This run uses the IHP SG13G2 PDK with a modified .lib file. The gates' delay, capacitance and power values were changed, so the results differ from those of the original IHP SG13G2. The other PDK files (.lef, .gds, wire RC) are unchanged.

[src/rtl/mult_arbiter.sv]
// mult_arbiter: round-robin front end that shares one sequential 4x4
// shift-add multiplier among NREQ requesters. The winning requester's
// operands are latched, the multiplier is started and its done is awaited
// (with a stale-done mask and a timeout). The 9-bit product is then
// returned, tagged with the requester id.
module mult_arbiter #(
    parameter int unsigned NREQ     = 4,
    parameter int unsigned IDW      = 2,
    parameter int unsigned MIN_WAIT = 2,
    parameter int unsigned TIMEOUT  = 32
) (
    input  logic              clk,
    input  logic              rst,
    input  logic [NREQ-1:0]   req,
    input  logic [4*NREQ-1:0] req_a,
    input  logic [4*NREQ-1:0] req_b,
    output logic [NREQ-1:0]   gnt,
    output logic              busy,
    output logic              resp_valid,
    output logic [IDW-1:0]    resp_id,
    output logic [8:0]        resp_prod,
    output logic              resp_err,
    output logic              mul_st,
    output logic [3:0]        mul_mplier,
    output logic [3:0]        mul_mcand,
    input  logic [8:0]        mul_prod,
    input  logic              mul_done
);

    localparam int unsigned CW = (TIMEOUT > 2) ? $clog2(TIMEOUT) : 1;
    localparam logic [CW-1:0] MIN_CNT  = CW'(MIN_WAIT);
    localparam logic [CW-1:0] LAST_CNT = CW'(TIMEOUT - 1);

    typedef enum logic [1:0] {
        S_IDLE,
        S_START,
        S_WAIT,
        S_RESP
    } state_t;

    state_t          state;
    logic [IDW-1:0]  ptr;
    logic [IDW-1:0]  cur_id;
    logic [CW-1:0]   cnt;
    logic [IDW-1:0]  win;
    logic            found;
    logic [3:0]      sel_a;
    logic [3:0]      sel_b;

    // Round-robin search: first set request after the last-served slot.
    always_comb begin
        int unsigned idx;
        win   = '0;
        found = 1'b0;
        idx   = 0;
        for (int unsigned k = 1; k <= NREQ; k++) begin
            idx = (32'(ptr) + k) % NREQ;
            if (!found && req[idx[IDW-1:0]]) begin
                found = 1'b1;
                win   = idx[IDW-1:0];
            end
        end
    end

    // Operand mux for the current winner.
    always_comb begin
        sel_a = '0;
        sel_b = '0;
        for (int unsigned i = 0; i < NREQ; i++) begin
            if (IDW'(i) == win) begin
                sel_a = req_a[4*i +: 4];
                sel_b = req_b[4*i +: 4];
            end
        end
    end

    // Grant is combinational from IDLE and the live request vector; it is
    // suppressed while reset is asserted so gnt reads zero during reset.
    always_comb begin
        gnt = '0;
        if (state == S_IDLE && !rst && found) begin
            gnt[win] = 1'b1;
        end
    end

    // Control FSM; every output other than gnt is a register.
    always_ff @(posedge clk) begin
        if (rst) begin
            state      <= S_IDLE;
            ptr        <= IDW'(NREQ - 1);
            cur_id     <= '0;
            cnt        <= '0;
            busy       <= 1'b0;
            resp_valid <= 1'b0;
            resp_id    <= '0;
            resp_prod  <= '0;
            resp_err   <= 1'b0;
            mul_st     <= 1'b1;
            mul_mplier <= '0;
            mul_mcand  <= '0;
        end else begin
            resp_valid <= 1'b0;
            mul_st     <= 1'b0;
            case (state)
                S_IDLE: begin
                    if (found) begin
                        cur_id     <= win;
                        mul_mplier <= sel_a;
                        mul_mcand  <= sel_b;
                        mul_st     <= 1'b1;
                        busy       <= 1'b1;
                        state      <= S_START;
                    end
                end
                S_START: begin
                    cnt   <= '0;
                    state <= S_WAIT;
                end
                S_WAIT: begin
                    cnt <= cnt + 1'b1;
                    // A done seen before MIN_WAIT may be left over from the
                    // previous operation; an accepted done beats the timeout.
                    if (cnt >= MIN_CNT && mul_done) begin
                        resp_prod  <= mul_prod;
                        resp_err   <= 1'b0;
                        resp_id    <= cur_id;
                        resp_valid <= 1'b1;
                        state      <= S_RESP;
                    end else if (cnt == LAST_CNT) begin
                        resp_prod  <= '0;
                        resp_err   <= 1'b1;
                        resp_id    <= cur_id;
                        resp_valid <= 1'b1;
                        state      <= S_RESP;
                    end
                end
                S_RESP: begin
                    ptr   <= cur_id;
                    busy  <= 1'b0;
                    state <= S_IDLE;
                end
                default: state <= S_IDLE;
            endcase
        end
    end

endmodule
[config.mk]
export PLATFORM = ihp-sg13g2
export DESIGN_NAME = mult_arbiter
export DESIGN_NICKNAME = d
export VERILOG_FILES = /design/src/rtl/mult_arbiter.sv
export SDC_FILE = /design/constraint.sdc
export NUM_CORES = 1
export LEC_CHECK = 0
export ABC_AREA = 0
export BUFFER_PORTS_ARGS = -buffer_cell sg13g2_buf_2
export CAP_MARGIN = 30
export CORE_MARGIN = 20
export CORE_UTILIZATION = 30
export DETAILED_ROUTE_END_ITERATION = 7
export LIB_FILES = /design/modified/sg13g2_stdcell_typ_1p20V_25C.lib
export PLACE_DENSITY = 0.56
export SYNTH_ARGS = -nofsm -noshare
export SYNTH_HDL_FRONTEND = slang
export SYNTH_SLANG_ARGS = --single-unit
[constraint.sdc]
create_clock -name clk -period 0.9 [get_ports clk]
set_input_delay 0.18 -clock clk [delete_from_list [all_inputs] [get_ports clk]]
set_output_delay 0.18 -clock clk [all_outputs]
set_load 0.005 [all_outputs]
[ihp-sg13g2_excerpts/config.mk]
# From ihp-sg13g2/config.mk (excerpt)
# The design's config.mk overrides what is set with ?=.
export DONT_USE_CELLS += \
sg13g2_lgcp_1 \
sg13g2_sighold \
sg13g2_slgcp_1 \
sg13g2_dfrbp_2
export CORE_MARGIN ?= 17.5
export PLACE_DENSITY ?= 0.65
export MIN_ROUTING_LAYER    ?= Metal2
export MAX_ROUTING_LAYER    ?= Metal5
[ihp-sg13g2_excerpts/tech.lef]
# From ihp-sg13g2/lef/sg13g2_tech.lef (excerpt)
LAYER Metal2
  TYPE ROUTING ;
  DIRECTION VERTICAL ;
  PITCH 0.48 ;
  WIDTH 0.20 ;
END Metal2
LAYER Metal3
  TYPE ROUTING ;
  DIRECTION HORIZONTAL ;
  PITCH 0.42 ;
  WIDTH 0.20 ;
END Metal3
LAYER Metal4
  TYPE ROUTING ;
  DIRECTION VERTICAL ;
  PITCH 0.48 ;
  WIDTH 0.20 ;
END Metal4
LAYER Metal5
  TYPE ROUTING ;
  DIRECTION HORIZONTAL ;
  PITCH 0.42 ;
  WIDTH 0.20 ;
END Metal5
# From ihp-sg13g2/lef/sg13g2_stdcell.lef (excerpt)
SITE CoreSite
  CLASS CORE ;
  SIZE 0.48 BY 3.78 ;
END CoreSite
[ihp-sg13g2_excerpts/setRC.tcl]
# From ihp-sg13g2/setRC.tcl (excerpt)
# kohm/um and pF/um, for estimates until the routed wires are extracted.
set_layer_rc -layer Metal2 -resistance 2.53519E-03 -capacitance 1.69121E-04
set_layer_rc -layer Metal3 -resistance 1.54329E-03 -capacitance 1.82832E-04
set_layer_rc -layer Metal4 -resistance 6.31424E-04 -capacitance 1.66454E-04
set_layer_rc -layer Metal5 -resistance 6.84051E-04 -capacitance 8.57431E-05
set_wire_rc -signal -resistance 2.07259E-03 -capacitance 1.73072E-04
set_wire_rc -clock -resistance 2.48603E-03 -capacitance 1.44812E-04
[ihp-sg13g2_excerpts/modified/cells.lib]
/* modified .lib (not the original values) */
/* An excerpt, not the whole library; the values are the modified ones that the flow read. It holds,
   for a selection of cell families, the type with the most instances after synthesis of run 1. It
   also covers part of the worst setup path after layout of run 1. Delay tables are given for some
   arcs of that path, cut to the rows and columns near its slews and loads. Further tables are
   examples, with their first few index points only. Other cells, attributes and tables are omitted.
   */
/* /design/modified/sg13g2_stdcell_typ_1p20V_25C.lib (modified) */
library (sg13g2_stdcell_typ_1p20V_25C) {
  delay_model : table_lookup;
  capacitive_load_unit (1,pf);
  leakage_power_unit : "1pW";
  time_unit : "1ns";
  voltage_unit : "1V";
  input_threshold_pct_fall : 50;
  input_threshold_pct_rise : 50;
  nom_voltage : 1.2;
  output_threshold_pct_fall : 50;
  output_threshold_pct_rise : 50;
  slew_lower_threshold_pct_fall : 20;
  slew_lower_threshold_pct_rise : 20;
  slew_upper_threshold_pct_fall : 80;
  slew_upper_threshold_pct_rise : 80;
  power_lut_template (POWER_7x7ds1) {
    variable_1 : input_transition_time;
    variable_2 : total_output_net_capacitance;
  }
  lu_table_template (TIMING_DELAY_7x7ds1) {
    variable_1 : input_net_transition;
    variable_2 : total_output_net_capacitance;
  }
  power_lut_template (passive_POWER_7x1ds1) {
    variable_1 : input_transition_time;
  }
  cell (sg13g2_a21oi_1) {
    area : 9.072;
    cell_leakage_power : 103.029;
    pin (Y) {
      direction : "output";
      function : "!((A1*A2)+B1)";
      max_capacitance : 0.3;
    }
    pin (A1) {
      direction : "input";
      capacitance : 0.00298378;
      rise_capacitance : 0.00295606;
      fall_capacitance : 0.0030115;
    }
    pin (A2) {
      direction : "input";
      capacitance : 0.003019;
      rise_capacitance : 0.00306486;
      fall_capacitance : 0.00297313;
    }
    pin (B1) {
      direction : "input";
      capacitance : 0.00284951;
      rise_capacitance : 0.00291931;
      fall_capacitance : 0.00277971;
    }
  }
  cell (sg13g2_a21oi_2) {
    area : 14.5152;
    pin (Y) {
      direction : "output";
      function : "!((A1*A2)+B1)";
      max_capacitance : 0.6;
      timing () {
        related_pin : "A1";
        timing_sense : negative_unate;
        timing_type : combinational;
        cell_fall (TIMING_DELAY_7x7ds1) {
          index_1 ("0.0186, 0.0966, 0.174");
          index_2 ("0.001, 0.0468");
          values ( \
            "0.0306803, 0.113585", \
            "0.0541653, 0.149311", \
            "0.0685655, 0.180616" \
          );
        }
      }
    }
    pin (A1) {
      direction : "input";
      capacitance : 0.00575491;
      rise_capacitance : 0.00570053;
      fall_capacitance : 0.00580928;
    }
    pin (A2) {
      direction : "input";
      capacitance : 0.00601948;
      rise_capacitance : 0.00610965;
      fall_capacitance : 0.00592931;
    }
    pin (B1) {
      direction : "input";
      capacitance : 0.00558371;
      rise_capacitance : 0.00572383;
      fall_capacitance : 0.00544357;
    }
  }
  cell (sg13g2_and2_1) {
    area : 9.072;
    cell_leakage_power : 108.712;
    pin (X) {
      direction : "output";
      function : "(A*B)";
      max_capacitance : 0.3;
      timing () {
        related_pin : "A";
        timing_sense : positive_unate;
        timing_type : combinational;
        cell_rise (TIMING_DELAY_7x7ds1) {
          index_1 ("0.0186, 0.0966, 0.174");
          index_2 ("0.001, 0.0234");
          values ( \
            "0.0490601, 0.0999607", \
            "0.0728805, 0.124501", \
            "0.0885121, 0.140744" \
          );
        }
      }
    }
    pin (A) {
      direction : "input";
      capacitance : 0.00231373;
      rise_capacitance : 0.00231538;
      fall_capacitance : 0.00231207;
    }
    pin (B) {
      direction : "input";
      capacitance : 0.00230787;
      rise_capacitance : 0.00235644;
      fall_capacitance : 0.00225929;
    }
  }
  cell (sg13g2_buf_1) {
    area : 7.2576;
    pin (X) {
      direction : "output";
      function : "A";
      max_capacitance : 0.3;
      timing () {
        related_pin : "A";
        timing_sense : positive_unate;
        timing_type : combinational;
        cell_fall (TIMING_DELAY_7x7ds1) {
          index_1 ("0.0966, 0.174");
          index_2 ("0.001, 0.0234");
          values ( \
            "0.0803524, 0.133608", \
            "0.0990957, 0.153656" \
          );
        }
      }
    }
    pin (A) {
      direction : "input";
      capacitance : 0.00255763;
      rise_capacitance : 0.00259078;
      fall_capacitance : 0.00252448;
    }
  }
  cell (sg13g2_buf_2) {
    area : 9.072;
    pin (X) {
      direction : "output";
      function : "A";
      max_capacitance : 0.6;
      timing () {
        related_pin : "A";
        timing_sense : positive_unate;
        timing_type : combinational;
        cell_rise (TIMING_DELAY_7x7ds1) {
          index_1 ("0.0186, 0.0966, 0.174");
          index_2 ("0.001, 0.0468");
          values ( \
            "0.0527042, 0.11863", \
            "0.0878979, 0.15484", \
            "0.110669, 0.179003" \
          );
        }
      }
    }
    pin (A) {
      direction : "input";
      capacitance : 0.00295976;
      rise_capacitance : 0.00300919;
      fall_capacitance : 0.00291034;
    }
  }
  cell (sg13g2_buf_8) {
    area : 23.5872;
    cell_leakage_power : 498.737;
    pin (X) {
      direction : "output";
      function : "A";
      max_capacitance : 2.4;
    }
    pin (A) {
      direction : "input";
      capacitance : 0.00967933;
      rise_capacitance : 0.009841;
      fall_capacitance : 0.00951767;
    }
  }
  cell (sg13g2_dfrbpq_1) {
    area : 48.9888;
    cell_leakage_power : 311.415;
    pin (Q) {
      direction : "output";
      function : "IQ";
      max_capacitance : 0.3;
    }
    pin (CLK) {
      direction : "input";
      capacitance : 0.00293586;
      rise_capacitance : 0.00314751;
      fall_capacitance : 0.00268893;
      internal_power () {
        rise_power (passive_POWER_7x1ds1) {
          index_1 ("0.0186, 0.0966");
          values ( \
            "0.0112677, 0.0108737" \
          );
        }
      }
    }
    pin (D) {
      direction : "input";
      capacitance : 0.0015048;
      rise_capacitance : 0.0014941;
      fall_capacitance : 0.0015155;
    }
    pin (RESET_B) {
      direction : "input";
      capacitance : 0.00539186;
      rise_capacitance : 0.00540239;
      fall_capacitance : 0.00538308;
    }
    ff (IQ,IQN) {
      clear : "RESET_B'";
      clocked_on : "CLK";
      next_state : "D";
    }
  }
  cell (sg13g2_dfrbpq_2) {
    area : 50.8032;
    pin (Q) {
      direction : "output";
      function : "IQ";
      max_capacitance : 0.6;
      timing () {
        related_pin : "CLK";
        timing_sense : non_unate;
        timing_type : rising_edge;
        cell_rise (TIMING_DELAY_7x7ds1) {
          index_1 ("0.0186, 0.0966");
          index_2 ("0.001, 0.0468");
          values ( \
            "0.123934, 0.177041", \
            "0.151721, 0.204821" \
          );
        }
      }
    }
    pin (CLK) {
      direction : "input";
      capacitance : 0.0029458;
      rise_capacitance : 0.00315781;
      fall_capacitance : 0.00269845;
    }
    pin (D) {
      direction : "input";
      capacitance : 0.00150868;
      rise_capacitance : 0.00149813;
      fall_capacitance : 0.00151923;
    }
    pin (RESET_B) {
      direction : "input";
      capacitance : 0.00543856;
      rise_capacitance : 0.00544954;
      fall_capacitance : 0.00542942;
    }
    ff (IQ,IQN) {
      clear : "RESET_B'";
      clocked_on : "CLK";
      next_state : "D";
    }
  }
  cell (sg13g2_inv_1) {
    area : 5.4432;
    cell_leakage_power : 80.6441;
    pin (Y) {
      direction : "output";
      function : "!(A)";
      max_capacitance : 0.3;
      timing () {
        related_pin : "A";
        timing_sense : negative_unate;
        timing_type : combinational;
        cell_rise (TIMING_DELAY_7x7ds1) {
          index_1 ("0.0186, 0.0966");
          index_2 ("0.001, 0.0234, 0.039");
          values ( \
            "0.0156292, 0.0645216, 0.0973841", \
            "0.0302734, 0.096808, 0.13098" \
          );
        }
      }
    }
    pin (A) {
      direction : "input";
      capacitance : 0.00326889;
      rise_capacitance : 0.00332789;
      fall_capacitance : 0.00320991;
    }
  }
  cell (sg13g2_mux2_1) {
    area : 18.144;
    cell_leakage_power : 236.485;
    pin (X) {
      direction : "output";
      function : "(!S*A0)+(S*A1)";
      max_capacitance : 0.3;
      timing () {
        related_pin : "A0";
        timing_sense : positive_unate;
        timing_type : combinational;
        cell_rise (TIMING_DELAY_7x7ds1) {
          index_1 ("0.0186, 0.0966");
          index_2 ("0.001, 0.0234, 0.039");
          values ( \
            "0.06221, 0.117818, 0.152772", \
            "0.0901744, 0.146045, 0.181074" \
          );
        }
      }
    }
    pin (A0) {
      direction : "input";
      capacitance : 0.00305861;
      rise_capacitance : 0.00310531;
      fall_capacitance : 0.00301189;
    }
    pin (A1) {
      direction : "input";
      capacitance : 0.00317307;
      rise_capacitance : 0.00321959;
      fall_capacitance : 0.00312655;
    }
    pin (S) {
      direction : "input";
      capacitance : 0.00555534;
      rise_capacitance : 0.00560625;
      fall_capacitance : 0.00550443;
    }
  }
  cell (sg13g2_nand2b_2) {
    area : 14.5152;
    pin (Y) {
      direction : "output";
      function : "!(!A_N*B)";
      max_capacitance : 0.6;
      timing () {
        related_pin : "A_N";
        timing_sense : positive_unate;
        timing_type : combinational;
        cell_rise (TIMING_DELAY_7x7ds1) {
          index_1 ("0.0186, 0.0966, 0.174");
          index_2 ("0.001, 0.0468");
          values ( \
            "0.0529623, 0.106259", \
            "0.0837049, 0.137492", \
            "0.104475, 0.159145" \
          );
        }
      }
    }
    pin (A_N) {
      direction : "input";
      capacitance : 0.00224367;
      rise_capacitance : 0.00227673;
      fall_capacitance : 0.00221063;
    }
    pin (B) {
      direction : "input";
      capacitance : 0.00572797;
      rise_capacitance : 0.00582255;
      fall_capacitance : 0.0056334;
    }
  }
  cell (sg13g2_nand3_1) {
    area : 9.072;
    cell_leakage_power : 61.0294;
    pin (Y) {
      direction : "output";
      function : "!(A*B*C)";
      max_capacitance : 0.3;
      internal_power () {
        related_pin : "C";
        rise_power (POWER_7x7ds1) {
          index_1 ("0.0186, 0.0966");
          index_2 ("0.001, 0.0234, 0.039");
          values ( \
            "0.00207225, 0.00208275, 0.00204785", \
            "0.00188518, 0.00198874, 0.00198363" \
          );
        }
      }
    }
    pin (A) {
      direction : "input";
      capacitance : 0.00293737;
      rise_capacitance : 0.00297405;
      fall_capacitance : 0.00290068;
    }
    pin (B) {
      direction : "input";
      capacitance : 0.00306968;
      rise_capacitance : 0.00317721;
      fall_capacitance : 0.00296215;
    }
    pin (C) {
      direction : "input";
      capacitance : 0.00303875;
      rise_capacitance : 0.00316226;
      fall_capacitance : 0.00291525;
    }
  }
  cell (sg13g2_nor2_1) {
    area : 7.2576;
    cell_leakage_power : 82.9235;
    pin (Y) {
      direction : "output";
      function : "!(A+B)";
      max_capacitance : 0.3;
      timing () {
        related_pin : "B";
        timing_sense : negative_unate;
        timing_type : combinational;
        cell_rise (TIMING_DELAY_7x7ds1) {
          index_1 ("0.0186, 0.0966");
          index_2 ("0.001, 0.0234");
          values ( \
            "0.034026, 0.161169", \
            "0.0559856, 0.19506" \
          );
        }
      }
    }
    pin (A) {
      direction : "input";
      capacitance : 0.00395288;
      rise_capacitance : 0.00391583;
      fall_capacitance : 0.00398993;
    }
    pin (B) {
      direction : "input";
      capacitance : 0.00379478;
      rise_capacitance : 0.0038906;
      fall_capacitance : 0.00369894;
    }
  }
  cell (sg13g2_o21ai_1) {
    area : 9.072;
    cell_leakage_power : 167.165;
    pin (Y) {
      direction : "output";
      function : "!((A1+A2)*B1)";
      max_capacitance : 0.3;
      timing () {
        related_pin : "A1";
        timing_sense : negative_unate;
        timing_type : combinational;
        cell_rise (TIMING_DELAY_7x7ds1) {
          index_1 ("0.0186, 0.0966, 0.174");
          index_2 ("0.001, 0.0234, 0.039");
          values ( \
            "0.0474575, 0.158775, 0.234999", \
            "0.0676973, 0.181783, 0.258207", \
            "0.0808576, 0.201473, 0.278177" \
          );
        }
      }
      internal_power () {
        related_pin : "B1";
        rise_power (POWER_7x7ds1) {
          index_1 ("0.0186, 0.0966, 0.174");
          index_2 ("0.001, 0.0234");
          values ( \
            "0.00144996, 0.00188966", \
            "0.00131865, 0.00168758", \
            "0.0014456, 0.00156373" \
          );
        }
      }
    }
    pin (A1) {
      direction : "input";
      capacitance : 0.00374242;
      rise_capacitance : 0.00384524;
      fall_capacitance : 0.0036396;
    }
    pin (A2) {
      direction : "input";
      capacitance : 0.00370807;
      rise_capacitance : 0.00391557;
      fall_capacitance : 0.00350056;
    }
    pin (B1) {
      direction : "input";
      capacitance : 0.00356269;
      rise_capacitance : 0.00366258;
      fall_capacitance : 0.0034628;
    }
  }
  cell (sg13g2_or3_1) {
    area : 12.7008;
    cell_leakage_power : 140.211;
    pin (X) {
      direction : "output";
      function : "(A+B+C)";
      max_capacitance : 0.3;
      timing () {
        related_pin : "A";
        timing_sense : positive_unate;
        timing_type : combinational;
        cell_rise (TIMING_DELAY_7x7ds1) {
          index_1 ("0.0186, 0.0966, 0.174");
          index_2 ("0.001, 0.0234");
          values ( \
            "0.0664931, 0.136163", \
            "0.108605, 0.178681", \
            "0.137236, 0.208437" \
          );
        }
      }
    }
    pin (A) {
      direction : "input";
      capacitance : 0.00241263;
      rise_capacitance : 0.00242247;
      fall_capacitance : 0.0024028;
    }
    pin (B) {
      direction : "input";
      capacitance : 0.0023507;
      rise_capacitance : 0.00238487;
      fall_capacitance : 0.00231652;
    }
    pin (C) {
      direction : "input";
      capacitance : 0.00223486;
      rise_capacitance : 0.00232443;
      fall_capacitance : 0.00214531;
    }
  }
  cell (sg13g2_tiehi) {
    area : 7.2576;
    cell_leakage_power : 45.2916;
    pin (L_HI) {
      direction : "output";
      function : "1";
    }
  }
  cell (sg13g2_xor2_1) {
    area : 14.5152;
    cell_leakage_power : 223.629;
    pin (X) {
      direction : "output";
      function : "(A^B)";
      max_capacitance : 0.3;
      timing () {
        related_pin : "A";
        timing_sense : non_unate;
        timing_type : combinational;
        cell_rise (TIMING_DELAY_7x7ds1) {
          index_1 ("0.0186, 0.0966, 0.174");
          index_2 ("0.001, 0.0234");
          values ( \
            "0.0422829, 0.13728", \
            "0.0628845, 0.161112", \
            "0.075492, 0.181174" \
          );
        }
      }
    }
    pin (A) {
      direction : "input";
      capacitance : 0.00677942;
      rise_capacitance : 0.00686011;
      fall_capacitance : 0.00669872;
    }
    pin (B) {
      direction : "input";
      capacitance : 0.00606002;
      rise_capacitance : 0.00615579;
      fall_capacitance : 0.00596425;
    }
  }
}
(results with the modified .lib)
* Use of the excerpt's cells after synthesis of run 1
** Instances and area
- dfrbpq_1 :: number 34, total area 1665.6 sq um
- o21ai_1 :: number 25, total area 226.8 sq um
- nor2_1 :: number 23, total area 166.9 sq um
- nand3_1 :: number 21, total area 190.5 sq um
- a21oi_1 :: number 18, total area 163.3 sq um
- and2_1 :: number 9, total area 81.6 sq um
- or3_1 :: number 8, total area 101.6 sq um
- buf_8 :: number 7, total area 165.1 sq um
- inv_1 :: number 7, total area 38.1 sq um
- buf_1 :: number 4, total area 29.0 sq um
- a21oi_2 :: number 2, total area 29.0 sq um
- buf_2 :: number 2, total area 18.1 sq um
- mux2_1 :: number 1, total area 18.1 sq um
- nand2b_2 :: number 1, total area 14.5 sq um
- xor2_1 :: number 1, total area 14.5 sq um
- tiehi :: number 1, total area 7.3 sq um
- other types (18) :: number 63, total area 689.1 sq um
- all cells :: number 227, total area 3619.3 sq um

* Cell delays on the worst setup path of the routed design of run 1
Loads are pin plus wire capacitance. Wire resistance can move a delay away from a plain table lookup.
** Start of the path
- Path type :: register to output
- Launch clock arrival :: 0.2185 ns
** Arc by arc
- dfrbpq_2 :: arc CLK -> Q, transitions rise -> rise, input wire delay 0.0000 ns, slew at the input 0.0442 ns, load capacitance 0.0222 pF, arc delay 0.1574 ns, output arrival 0.3760 ns
- nand2b_2 :: arc A_N -> Y, transitions rise -> rise, input wire delay 0.0005 ns, slew at the input 0.0422 ns, load capacitance 0.0161 pF, arc delay 0.0798 ns, output arrival 0.4562 ns
- a21oi_2 :: arc A1 -> Y, transitions rise -> fall, input wire delay 0.0003 ns, slew at the input 0.0382 ns, load capacitance 0.0113 pF, arc delay 0.0559 ns, output arrival 0.5124 ns
- nand3b_1 :: arc A_N -> Y, transitions fall -> fall, input wire delay 0.0001 ns, slew at the input 0.0454 ns, load capacitance 0.0148 pF, arc delay 0.1341 ns, output arrival 0.6466 ns
- buf_1 :: arc A -> X, transitions fall -> fall, input wire delay 0.0002 ns, slew at the input 0.1145 ns, load capacitance 0.0044 pF, arc delay 0.0927 ns, output arrival 0.7395 ns
- nor2_1 :: arc B -> Y, transitions fall -> rise, input wire delay 0.0000 ns, slew at the input 0.0250 ns, load capacitance 0.0044 pF, arc delay 0.0552 ns, output arrival 0.7947 ns
- buf_2 :: arc A -> X, transitions rise -> rise, input wire delay 0.0000 ns, slew at the input 0.0539 ns, load capacitance 0.0100 pF, arc delay 0.0817 ns, output arrival 0.8764 ns
** At the end point
- Data arrival time :: 0.8766 ns
- Required time :: 0.7200 ns
- Path slack :: -0.1566 ns

(results with the modified .lib)
==> results.ini, run 1 <==
[outcome]
status = complete, but fails checks
violated_checks = setup timing

[synth]
synth_cell_type_count = 34
synth_top_cells_by_area = dfrbpq_1 (46%), o21ai_1 (6.3%), nand3_1 (5.3%)
synth_seq_cells = 34
synth_top_cell_by_area = dfrbpq_1
synth_comb_area_leader = simple AND/OR/NAND/NOR gates
synth_compound_gate_area_share_pct = 18.8
post_synthesis_mux_area_share_pct = 0.501
post_synth.cell_area_avg_sq_um = 15.9
ys.warnings.count = 1
gate_count_of_the_mapped_netlist = 227
yosys.area_share.xor_xnor_pct = 0.401
synth_area_sq_um = 3620
synth_top_area_share_pct = 46.0
synth_simple_gate_area_share_pct = 26.0
ys_seq_area_share_pct = 46.0

[sta]
timing_max_transition_violations_final = 0
finalHoldViolCount = 0
finalSetupViolCount = 6
clock_skew_ps = 8.65
worst-slew-pin-transition_ps = 187
max_slew_margin_pct = 92.6
grt_setup_unrepaired = true
f_max_mhz = 946
postLayoutSetupSlackWorst_ps = -157
final.period_utilization_pct = 117
max_fanout_violation_count = 0
minimum_clock_period_ps = 1060
whs_ps = 140

[placement]
post-place-cells = 362
dpl_cell_area_sq_um = 4760
gp_routability_congestion = 0.507
placement.io_buffers = 74
dp_wirelength_um = 6950

[cts]
root_driver = buf_4
clkSlewWorstSetupHoldPaths_ps = 40
cts_tree = done
cts.sink_count = 34
ctsHoldBuffers = 0
clock_path_buffers = 2
clkLatencyLatePin_ps = 220
cts_made_buffers = 9
h-tree-depth = 3

[finish]
layout_common_cells = buf_2 (88), tiehi (34), buf_1 (32), dfrbpq_1 (30), o21ai_1 (25)
nNetsFinal = 430
antenna_cells = 0
stdcell_area_sq_um = 5090
finalCoreUtilization_pct = 43.9
drive_gt1_share_pct = 35.0
final_cells = 386
fillers = 738
mostFrequentLayoutCell = buf_2
syn2layout_area_growth_pct = 40.6

[global_route]
largest_net_degree_at_the_start_of_global_routing = 9
grt_pass1_wl_um = 13000
antenna_found_initial = 0
grt_usage_pct = 5.29
vias_in_the_first_global_route = 2114
gr-total-overflow = 0

[die]
floorplan.core_area_sq_um = 11600
io_pins = 75
initial_utilization_pct = 31.2
taps = 0
die_y_um = 150
std_cell_rows = 28
full_die_area_sq_um = 22500
die_width_um = 150

[worst_setup_path]
crit_arrival_ps = 880
crit_fanout = 3
timing.critical_path.from_type = flop
reg2reg_slack_ps = -10
critPathCaptureType = output port
worst-setup-path-type = reg2out
cp.required_ps = 720

[power_and_ir_drop]
internal_power_mw = 2.86
switching_share_pct = 20.3
seq_power_share_pct = 62.3
cellPowerDensity_nw_per_um2 = 704
share_comb_of_total_power_pct = 15.5
total_power_mw = 3.58
p_sw_uw = 728
fraction_of_power_consumed_by_the_clock_network_pct = 22.3
irDropWorstVdd_uv = 11000
p_leak_nw = 333

[min_path]
worstHoldPathType = in2reg

[run]
drv.max_cap_violation_count = 0

[detailed_routing]
drtIter0Drc = 73
detail-route-antenna-nets = 0
post_drt_via_cell_ratio = 5.23
route.vias.total = 2018
detail_route.wirelength_um = 8590
drt_pre_antenna_iters = 6
routed_wire_length_per_instance_um = 22.3
detail_route.drc_violations = 0

[repair_timing]
item	in CTS	in global routing
resized for setup	9	12
setup endpoints to repair	11	23
setup buffers	12	2
pin swaps	9	8
[area by class of cell]
| cell class | instances | area, sq um | share of cell area [%] |
|---|---|---|---|
| clock buffers | 15 | 185 | 3.64 |
| inverters | 7 | 39.9 | 0.784 |
| multi-input cells | 169 | 1710 | 33.5 |
| flip-flops and latches | 34 | 1670 | 32.9 |
| tie cells | 34 | 247 | 4.85 |
| repair buffers | 127 | 1240 | 24.3 |
[cell usage after synthesis, drive strengths merged]
cell type  count
xor2           1
nand4          2
nand2         10
nand3         21
nand3b         2
and3           1
a21o           2
tiehi          1
nand2b         8
a21oi         20
a22oi         11
nor4           3
a221oi         8
dfrbpq        34
and2           9
nor3           6
nor2b          4
or3            8
o21ai         25
inv            7
nor2          24
buf           16
mux2           1
or2            3
[per-stage QoR]
stage / TNS, ps / worst slack [ps]
after floorplan: 0 / 22.5
after global placement: -1390 / -127
after detailed placement: -1730 / -177
after CTS: -1160 / -176
after global routing: -1360 / -221
final: -592 / -157
[worst max-delay path, cell delays in order (launching register included)]
cell,delay (ps)
dfrbpq_2,160
nand2b_2,80
a21oi_2,60
nand3b_1,130
buf_1,90
nor2_1,60
buf_2,80
[final timing paths]
kind              cells past startpoint         from      endpoint
setup / recovery                      6       ptr[0]        gnt[0]
hold / removal                        3  mul_prod[1]  resp_prod[1]
setup reg to reg                      7       ptr[0]  mul_mcand[3]
hold reg to reg                       2   resp_id[1]    resp_id[1]
[power by group through the flow]
stage | Clock, mW | Sequential [mW] | Combinational, mW
after floorplan | 0 | 2.25 | 0.295
after detailed placement | 0 | 2.25 | 0.528
final | 0.798 | 2.23 | 0.554
after global routing | 0.901 | 2.24 | 0.618
after CTS | 0.836 | 2.23 | 0.549
after global placement | 0 | 2.25 | 0.524
[per-layer routing]
metal   GRT usage, %  routed length [um]  vias to the layer above
Metal2          12.7                4220                      881
Metal5             0                   0                        -
Metal1             -                   -                     1117
Metal3          8.89                4270                       20
Metal4             0                 100                        0
[registers in the layout, summed over array words and instances, names as in the netlist]
register / count
cnt: 5
resp_id: 2
mul_mplier: 4
cur_id: 2
busy: 1
mul_st: 1
state: 2
ptr: 2
resp_prod: 9
resp_valid: 1
resp_err: 1
mul_mcand: 4
[cell families after synthesis]
| group | count (synthesis) |
|---|---|
| AOI/OAI and AO/OA | 66 |
| muxes | 1 |
| and+or+nand+nor | 101 |
| buffers and inverters | 23 |
| DFF | 34 |
| other | 1 |
| xor gates and xnor gates | 1 |
No activity file was read; power rests on OpenSTA's default activity.
==> inputs of run 2 (changes only) <==
--- a/config.mk
+++ b/config.mk
@@ -8,11 +8,12 @@
 export ABC_AREA = 0
 export BUFFER_PORTS_ARGS = -buffer_cell sg13g2_buf_2
 export CAP_MARGIN = 30
-export CORE_MARGIN = 20
-export CORE_UTILIZATION = 30
+export CORE_MARGIN = 22
+export CORE_UTILIZATION = 35
 export DETAILED_ROUTE_END_ITERATION = 7
+export GPL_ROUTABILITY_DRIVEN = 0
 export LIB_FILES = /design/modified/sg13g2_stdcell_typ_1p20V_25C.lib
-export PLACE_DENSITY = 0.56
+export PLACE_DENSITY = 0.63
 export SYNTH_ARGS = -nofsm -noshare
 export SYNTH_HDL_FRONTEND = slang
 export SYNTH_SLANG_ARGS = --single-unit
(results with the modified .lib)
==> run 2 against run 1 <==
- the flow still finishes with violations (setup timing)
- total power rose by 1.9%
- cell count rose by 1.6%
- first-iteration DRC count rose by 1.4%
- count of clock-buffer cells in the layout did not move
- core utilization rose by 9.3 points
- worst hold slack got worse by 4.6 ps
- wire length rose by 4.4%
- sequential power barely moved
- fmax fell by 1.2%
- final area rose by 4.1%
- combinational power rose by 8.3%
- non-clock buffer count rose by 6
- critical endpoint unchanged
- largest power group unchanged
==> results.ini, run 2 (synthesis gave the netlist of run 1 again) <==
[min_path]
hp-start = mul_prod[5]  ; was mul_prod[1]
timing.hold.worst_path_depth = 3  ; unchanged
worstHoldPathType = in2reg  ; unchanged

[finish]
multi_input_comb_area_sq_um = 1730  ; was 1710 sq um
fillers = 602  ; was 738
finalCoreUtilization_pct = 53.2  ; was 43.9%
layout_common_cells = buf_2 (87), tiehi (34), buf_1 (34), dfrbpq_1 (28), o21ai_1 (25)  ; was buf_2 (88), tiehi (34), buf_1 (32), dfrbpq_1 (30), o21ai_1 (25)
regMostFlops = resp_prod  ; unchanged
syn2layout_area_growth_pct = 46.4  ; was 40.6%
mostFrequentLayoutCell = buf_2  ; unchanged
nNetsFinal = 436  ; was 430
largest_register_ffs = 9  ; unchanged
drive_gt1_share_pct = 37.2  ; was 35.0%
sequential_cell_area_sq_um = 1680  ; was 1670 sq um
stdcell_area_sq_um = 5300  ; was 5090 sq um
largest_registers_in_the_final_layout = resp_prod (9), cnt (5)  ; unchanged
antenna_cells = 0  ; unchanged

[detailed_routing]
detail-route-antenna-nets = 0  ; unchanged
detail_route.drc_violations = 0  ; unchanged
drtIter0Drc = 74  ; was 73
route.vias.total = 2075  ; was 2018
drt_pre_antenna_iters = 4  ; was 6
detail_route.wirelength_um = 8970  ; was 8590 um
post_drt_via_cell_ratio = 5.29  ; was 5.23
routed_wire_length_per_instance_um = 22.9  ; was 22.3 um

[cts]
clock_path_buffers = 2  ; unchanged
cts_tree = done  ; unchanged
root_driver = buf_4  ; unchanged
clkLatencyLatePin_ps = 220  ; about the same
cts_made_buffers = 9  ; unchanged
h-tree-depth = 3  ; unchanged
clkSlewWorstSetupHoldPaths_ps = 40  ; about the same
cts.sink_count = 34  ; unchanged

[worst_setup_path]
cp.required_ps = 720  ; about the same
critPathSlowestCell = dfrbpq_2  ; unchanged
critPathCaptureType = output port  ; unchanged
crit_chain = nor4_2 > nand3b_1 > buf_1 > nor2_2 > buf_2  ; was nand2b_2 > a21oi_2 > nand3b_1 > buf_1 > nor2_1 > buf_2
path_depth = 5  ; was 6
maximum_single_stage_delay_on_the_critical_path_ps = 160  ; about the same
worst-setup-path-type = reg2out  ; unchanged
critPathLaunch = state[0]  ; was ptr[0]
path_buf_inv = 2  ; unchanged
timing.critical_path.from_type = flop  ; unchanged
worst-r2r-cell-count = 8  ; was 7
dominant_delay_contributor_by_cell_family_on_the_critical_path = simple AND/OR/NAND/NOR gates  ; unchanged
crit_fanout = 4  ; was 3
reg2reg_from = ptr[0]  ; unchanged
crit_arrival_ps = 890  ; was 880 ps

[sta]
minimum_clock_period_ps = 1070  ; was 1060 ps
clock_skew_ps = 6.12  ; was 8.65 ps
finalHoldViolCount = 0  ; unchanged
finalSetupViolCount = 10  ; was 6
max_fanout_violation_count = 0  ; unchanged
max_slew_margin_pct = 93.1  ; was 92.6%
f_max_mhz = 935  ; was 946 MHz
postLayoutSetupSlackWorst_ps = -170  ; was -157 ps
whs_ps = 136  ; was 140 ps
fin_setup_tns_ps = -729  ; was -592 ps
worst-slew-pin-transition_ps = 173  ; was 187 ps
grt_setup_unrepaired = true  ; unchanged
timing_max_transition_violations_final = 0  ; unchanged
final.period_utilization_pct = 119  ; was 117%

[die]
die_width_um = 146  ; was 150 um
io_pins = 75  ; unchanged
initial_utilization_pct = 36.4  ; was 31.2%
full_die_area_sq_um = 21200  ; was 22500 sq um
std_cell_rows = 26  ; was 28
die_y_um = 146  ; was 150 um
taps = 0  ; unchanged
floorplan.core_area_sq_um = 9950  ; was 11600 sq um

[global_route]
grt_usage_pct = 5.78  ; was 5.29%
vias_in_the_first_global_route = 2090  ; was 2114
gr-total-overflow = 0  ; unchanged
grt_pass1_wl_um = 13500  ; was 13000 um
antenna_found_initial = 0  ; unchanged
largest_net_degree_at_the_start_of_global_routing = 9  ; unchanged

[outcome]
status = complete, but fails checks  ; unchanged
violated_checks = setup timing  ; unchanged

[power_and_ir_drop]
fraction_of_power_consumed_by_the_clock_network_pct = 22.3  ; about the same
internal_power_mw = 2.89  ; was 2.86 mW
p_leak_nw = 250  ; was 333 nW
p_sw_uw = 763  ; was 728 uW
cellPowerDensity_nw_per_um2 = 689  ; was 704 nW/um^2
seq_power_share_pct = 61.2  ; was 62.3%
irDropWorstVdd_uv = 4520  ; was 11000 uV
share_comb_of_total_power_pct = 16.4  ; was 15.5%
switching_share_pct = 20.9  ; was 20.3%

[placement]
dpl_cell_area_sq_um = 4760  ; about the same
placement.io_buffers = 74  ; unchanged
dp_wirelength_um = 7120  ; was 6950 um

[run]
drv.max_cap_violation_count = 0  ; unchanged

-- run 2: repair_timing --
item	in CTS	in global routing
setup buffers	12	4
endpoints found under the setup margin	21	26
pin swaps	12	11
resized for setup	24	20
hold buffers	0	0
gates cloned	0	0
-- run 2: layout make-up --
class,instances,area share (%)
Inverter,7,0.822
Multi-Input combinational cell,169,32.7
Timing Repair Buffer,133,26.7
Sequential cell,34,31.6
Tie cell,34,4.66
Clock buffer,15,3.49
-- run 2: path summary, 6_finish.rpt --
check             slack (ps)            end
setup / recovery        -170         gnt[0]
hold / removal           140   resp_prod[5]
setup reg to reg         -30  mul_mplier[3]
hold reg to reg          220     resp_id[0]
-- run 2: metal layers --
metal	up-vias	routed length (um)	track usage, %
Metal4	0	176	0
Metal1	1131	-	-
Metal3	36	4160	9.23
Metal2	908	4640	14.5
Metal5	-	0	0
-- run 2: tightest hold or removal path, delay by kind of cell --
| family | cells | cell delay [ps] |
|---|---|---|
| AOI/OAI and AO/OA | 1 | 60 |
| buffers and inverters | 1 | 50 |
| and+or+nand+nor | 1 | 30 |
-- run 2: power by group through the flow --
stage / Sequential [mW] / Combinational, mW / Clock [mW]
2_1_floorplan: 2.25 / 0.295 / 0
6_report: 2.24 / 0.600 / 0.816
4_1_cts: 2.23 / 0.570 / 0.850
3_5_place_dp: 2.25 / 0.525 / 0
3_3_place_gp: 2.25 / 0.522 / 0
5_1_grt: 2.24 / 0.658 / 0.916
-- run 2: per-stage QoR --
step / cells / setup slack (ps) / power [mW]
final: 392 / -170 / 3.65
after global routing: 392 / -248 / 3.82
after CTS: 390 / -182 / 3.65
after detailed placement: 367 / -147 / 2.77
after global placement: 367 / -128 / 2.77
after floorplan: 260 / 22.5 / 2.55
==> inputs of run 3 (changes only) <==
--- a/config.mk
+++ b/config.mk
@@ -7,7 +7,7 @@
 export LEC_CHECK = 0
 export ABC_AREA = 0
 export BUFFER_PORTS_ARGS = -buffer_cell sg13g2_buf_2
-export CAP_MARGIN = 30
+export CAP_MARGIN = 20
 export CORE_MARGIN = 22
 export CORE_UTILIZATION = 35
 export DETAILED_ROUTE_END_ITERATION = 7
==> constraint.sdc (replaced) <==
create_clock -name clk -period 1.1 [get_ports clk]
set_input_delay 0.22 -clock clk [delete_from_list [all_inputs] [get_ports clk]]
set_output_delay 0.22 -clock clk [all_outputs]
set_load 0.005 [all_outputs]
(results with the modified .lib)
==> run 3 against run 2 <==
- the flow now finishes without violations
- critical path depth grew 2
- non-clock buffer count shrank 11
- worst hold slack better by 45 ps
- setup slack improved by 190 ps
- sequential power fell by 18%
- via count is 0.67% lower
- combinational power fell by 29%
- clock power fell by 18%
- critical endpoint is now gnt[3]
- die area stayed put
- register-to-register slack improved by 150 ps
- total power down 20%
- wire length down 1.8%
==> results.ini, run 3 (synthesis gave the netlist of run 1 again) <==
[placement]
placement.io_buffers = 74  ; unchanged
dp_wirelength_um = 7170  ; was 7120 um
post-place-cells = 358  ; was 367
dpl_cell_area_sq_um = 4640  ; was 4760 sq um
place_ws_ps = -14.5  ; was -147 ps

[outcome]
status = finished, final reports clean  ; was complete, but fails checks

[worst_setup_path]
crit_arrival_ps = 860  ; was 890 ps
reg2reg_slack_ps = 120  ; was -30 ps
worst-setup-path-type = in2out  ; was reg2out
crit_fanout = 5  ; was 4
cp.required_ps = 880  ; was 720 ps
critPathSlowestCell = nor2b_2  ; was dfrbpq_2
critPathCaptureType = output port  ; unchanged
crit_chain = buf_2 > nor2b_2 > o21ai_1 > nor2b_2 > a21o_1 > nor3_2 > buf_2  ; was nor4_2 > nand3b_1 > buf_1 > nor2_2 > buf_2
timing.critical_path.from_type = primary input  ; was flop
maximum_single_stage_delay_on_the_critical_path_ps = 140  ; was 160 ps

[sta]
fin_setup_tns_ps = 0  ; was -729 ps
finalSetupViolCount = 0  ; was 10
minimum_clock_period_ps = 1080
postLayoutSetupSlackWorst_ps = 20.1  ; was -170 ps
timing_max_transition_violations_final = 0  ; unchanged
final.period_utilization_pct = 98.2
f_max_mhz = 926
max_fanout_violation_count = 0  ; unchanged
worst-slew-pin-transition_ps = 178  ; was 173 ps
whs_ps = 180  ; was 136 ps
clock_skew_ps = 6.31  ; was 6.12 ps
finalHoldViolCount = 0  ; unchanged
grt_setup_unrepaired = true  ; unchanged
max_slew_margin_pct = 92.9  ; was 93.1%

[detailed_routing]
drt_pre_antenna_iters = 4  ; unchanged
post_drt_via_cell_ratio = 5.41  ; was 5.29
route.vias.total = 2061  ; was 2075
detail_route.drc_violations = 0  ; unchanged
detail_route.wirelength_um = 8810  ; was 8970 um
metal4_wirelength_um = 291  ; was 176 um
routed_wire_length_per_instance_um = 23.1  ; was 22.9 um
route.metal3.wl_um = 4210  ; was 4160 um
metal2Wirelength_um = 4320  ; was 4640 um
detail-route-antenna-nets = 0  ; unchanged
drtIter0Drc = 89  ; was 74

[die]
die_y_um = 146  ; unchanged
io_pins = 75  ; unchanged
die_width_um = 146  ; unchanged
full_die_area_sq_um = 21200  ; unchanged
initial_utilization_pct = 36.4  ; unchanged
taps = 0  ; unchanged
floorplan.core_area_sq_um = 9950  ; unchanged
std_cell_rows = 26  ; unchanged

[cts]
cts.sink_count = 34  ; unchanged
clock_path_buffers = 2  ; unchanged
ctsHoldBuffers = 0  ; unchanged
cts_tree = done  ; unchanged
clkSlewWorstSetupHoldPaths_ps = 40  ; about the same
cts_made_buffers = 9  ; unchanged
root_driver = buf_4  ; unchanged
h-tree-depth = 3  ; unchanged
clkLatencyLatePin_ps = 220  ; about the same

[power_and_ir_drop]
p_leak_nw = 259  ; was 250 nW
irDropWorstVdd_uv = 5460  ; was 4520 uV
total_power_mw = 2.93  ; was 3.65 mW
cellPowerDensity_nw_per_um2 = 592  ; was 689 nW/um^2

[finish]
finalCoreUtilization_pct = 49.7  ; was 53.2%
mostFrequentLayoutCell = buf_2  ; unchanged
drive_gt1_share_pct = 32.5  ; was 37.2%
multi_input_comb_area_sq_um = 1700  ; was 1730 sq um
antenna_cells = 0  ; unchanged
final_cells = 381  ; was 392
largest_registers_in_the_final_layout = resp_prod (9), cnt (5)  ; unchanged
sequential_cell_area_sq_um = 1670  ; was 1680 sq um
largest_register_ffs = 9  ; unchanged
regMostFlops = resp_prod  ; unchanged
stdcell_area_sq_um = 4950  ; was 5300 sq um
layout_common_cells = buf_2 (87), buf_1 (36), tiehi (34), dfrbpq_1 (31), o21ai_1 (25)  ; was buf_2 (87), tiehi (34), buf_1 (34), dfrbpq_1 (28), o21ai_1 (25)
syn2layout_area_growth_pct = 36.7  ; was 46.4%
nNetsFinal = 425  ; was 436
fillers = 628  ; was 602

[global_route]
antenna_found_initial = 0  ; unchanged
grt_usage_pct = 5.70  ; was 5.78%
grt_pass1_wl_um = 13500  ; about the same
vias_in_the_first_global_route = 2120  ; was 2090
largest_net_degree_at_the_start_of_global_routing = 9  ; unchanged
gr-total-overflow = 0  ; unchanged

[run]
drv.max_cap_violation_count = 0  ; unchanged

[min_path]
worstHoldPathType = in2reg  ; unchanged

## run 3: cell count changes in the layout (fill, tap and decap cells not counted), sizes merged
cell	before	now
buf	148	137
## run 3: path summary, 6_finish.rpt
| path | startpoint | end | depth (start not counted) |
|---|---|---|---|
| setup / recovery | req[1] | gnt[3] | 7 |
| hold / removal | mul_prod[7] | resp_prod[7] | 3 |
| setup reg to reg | state[0] | resp_prod[5] | 7 |
| hold reg to reg | resp_id[0] | resp_id[0] | 2 |
## run 3: layer usage
metal   global-route usage (%)  share of wire, %
Metal2                    13.3                49
Metal3                    9.67                48
Metal4                   0.261               3.3
Metal5                       0                 0
## run 3: layout make-up
cell class	instances	share of cell area [%]
Clock buffer	15	3.74
Inverter	7	0.806
Multi-Input combinational cell	169	34.4
Sequential cell	34	33.8
Tie cell	34	4.99
Timing Repair Buffer	122	22.3
## run 3: critical path: cells and delay by family
kind,cells,cell delay [ps]
buffers and inverters,2,170
AND/OR/NAND/NOR,3,300
AO/OA/AOI/OAI,2,180
## run 3: what timing repair did
action	4_1_cts	5_1_grt
endpoints found under the hold margin	0	0
resized for setup	10	4
setup endpoints to repair	4	4
pin swaps	2	4
setup buffers	6	2
## run 3: power by group
| group | internal [mW] | switching [mW] | total, mW |
|---|---|---|---|
| combinational | 0.185 | 0.239 | 0.425 |
| clock | 0.335 | 0.337 | 0.672 |
| sequential | 1.80 | 0.0381 | 1.83 |
| total | 2.32 | 0.614 | 2.93 |
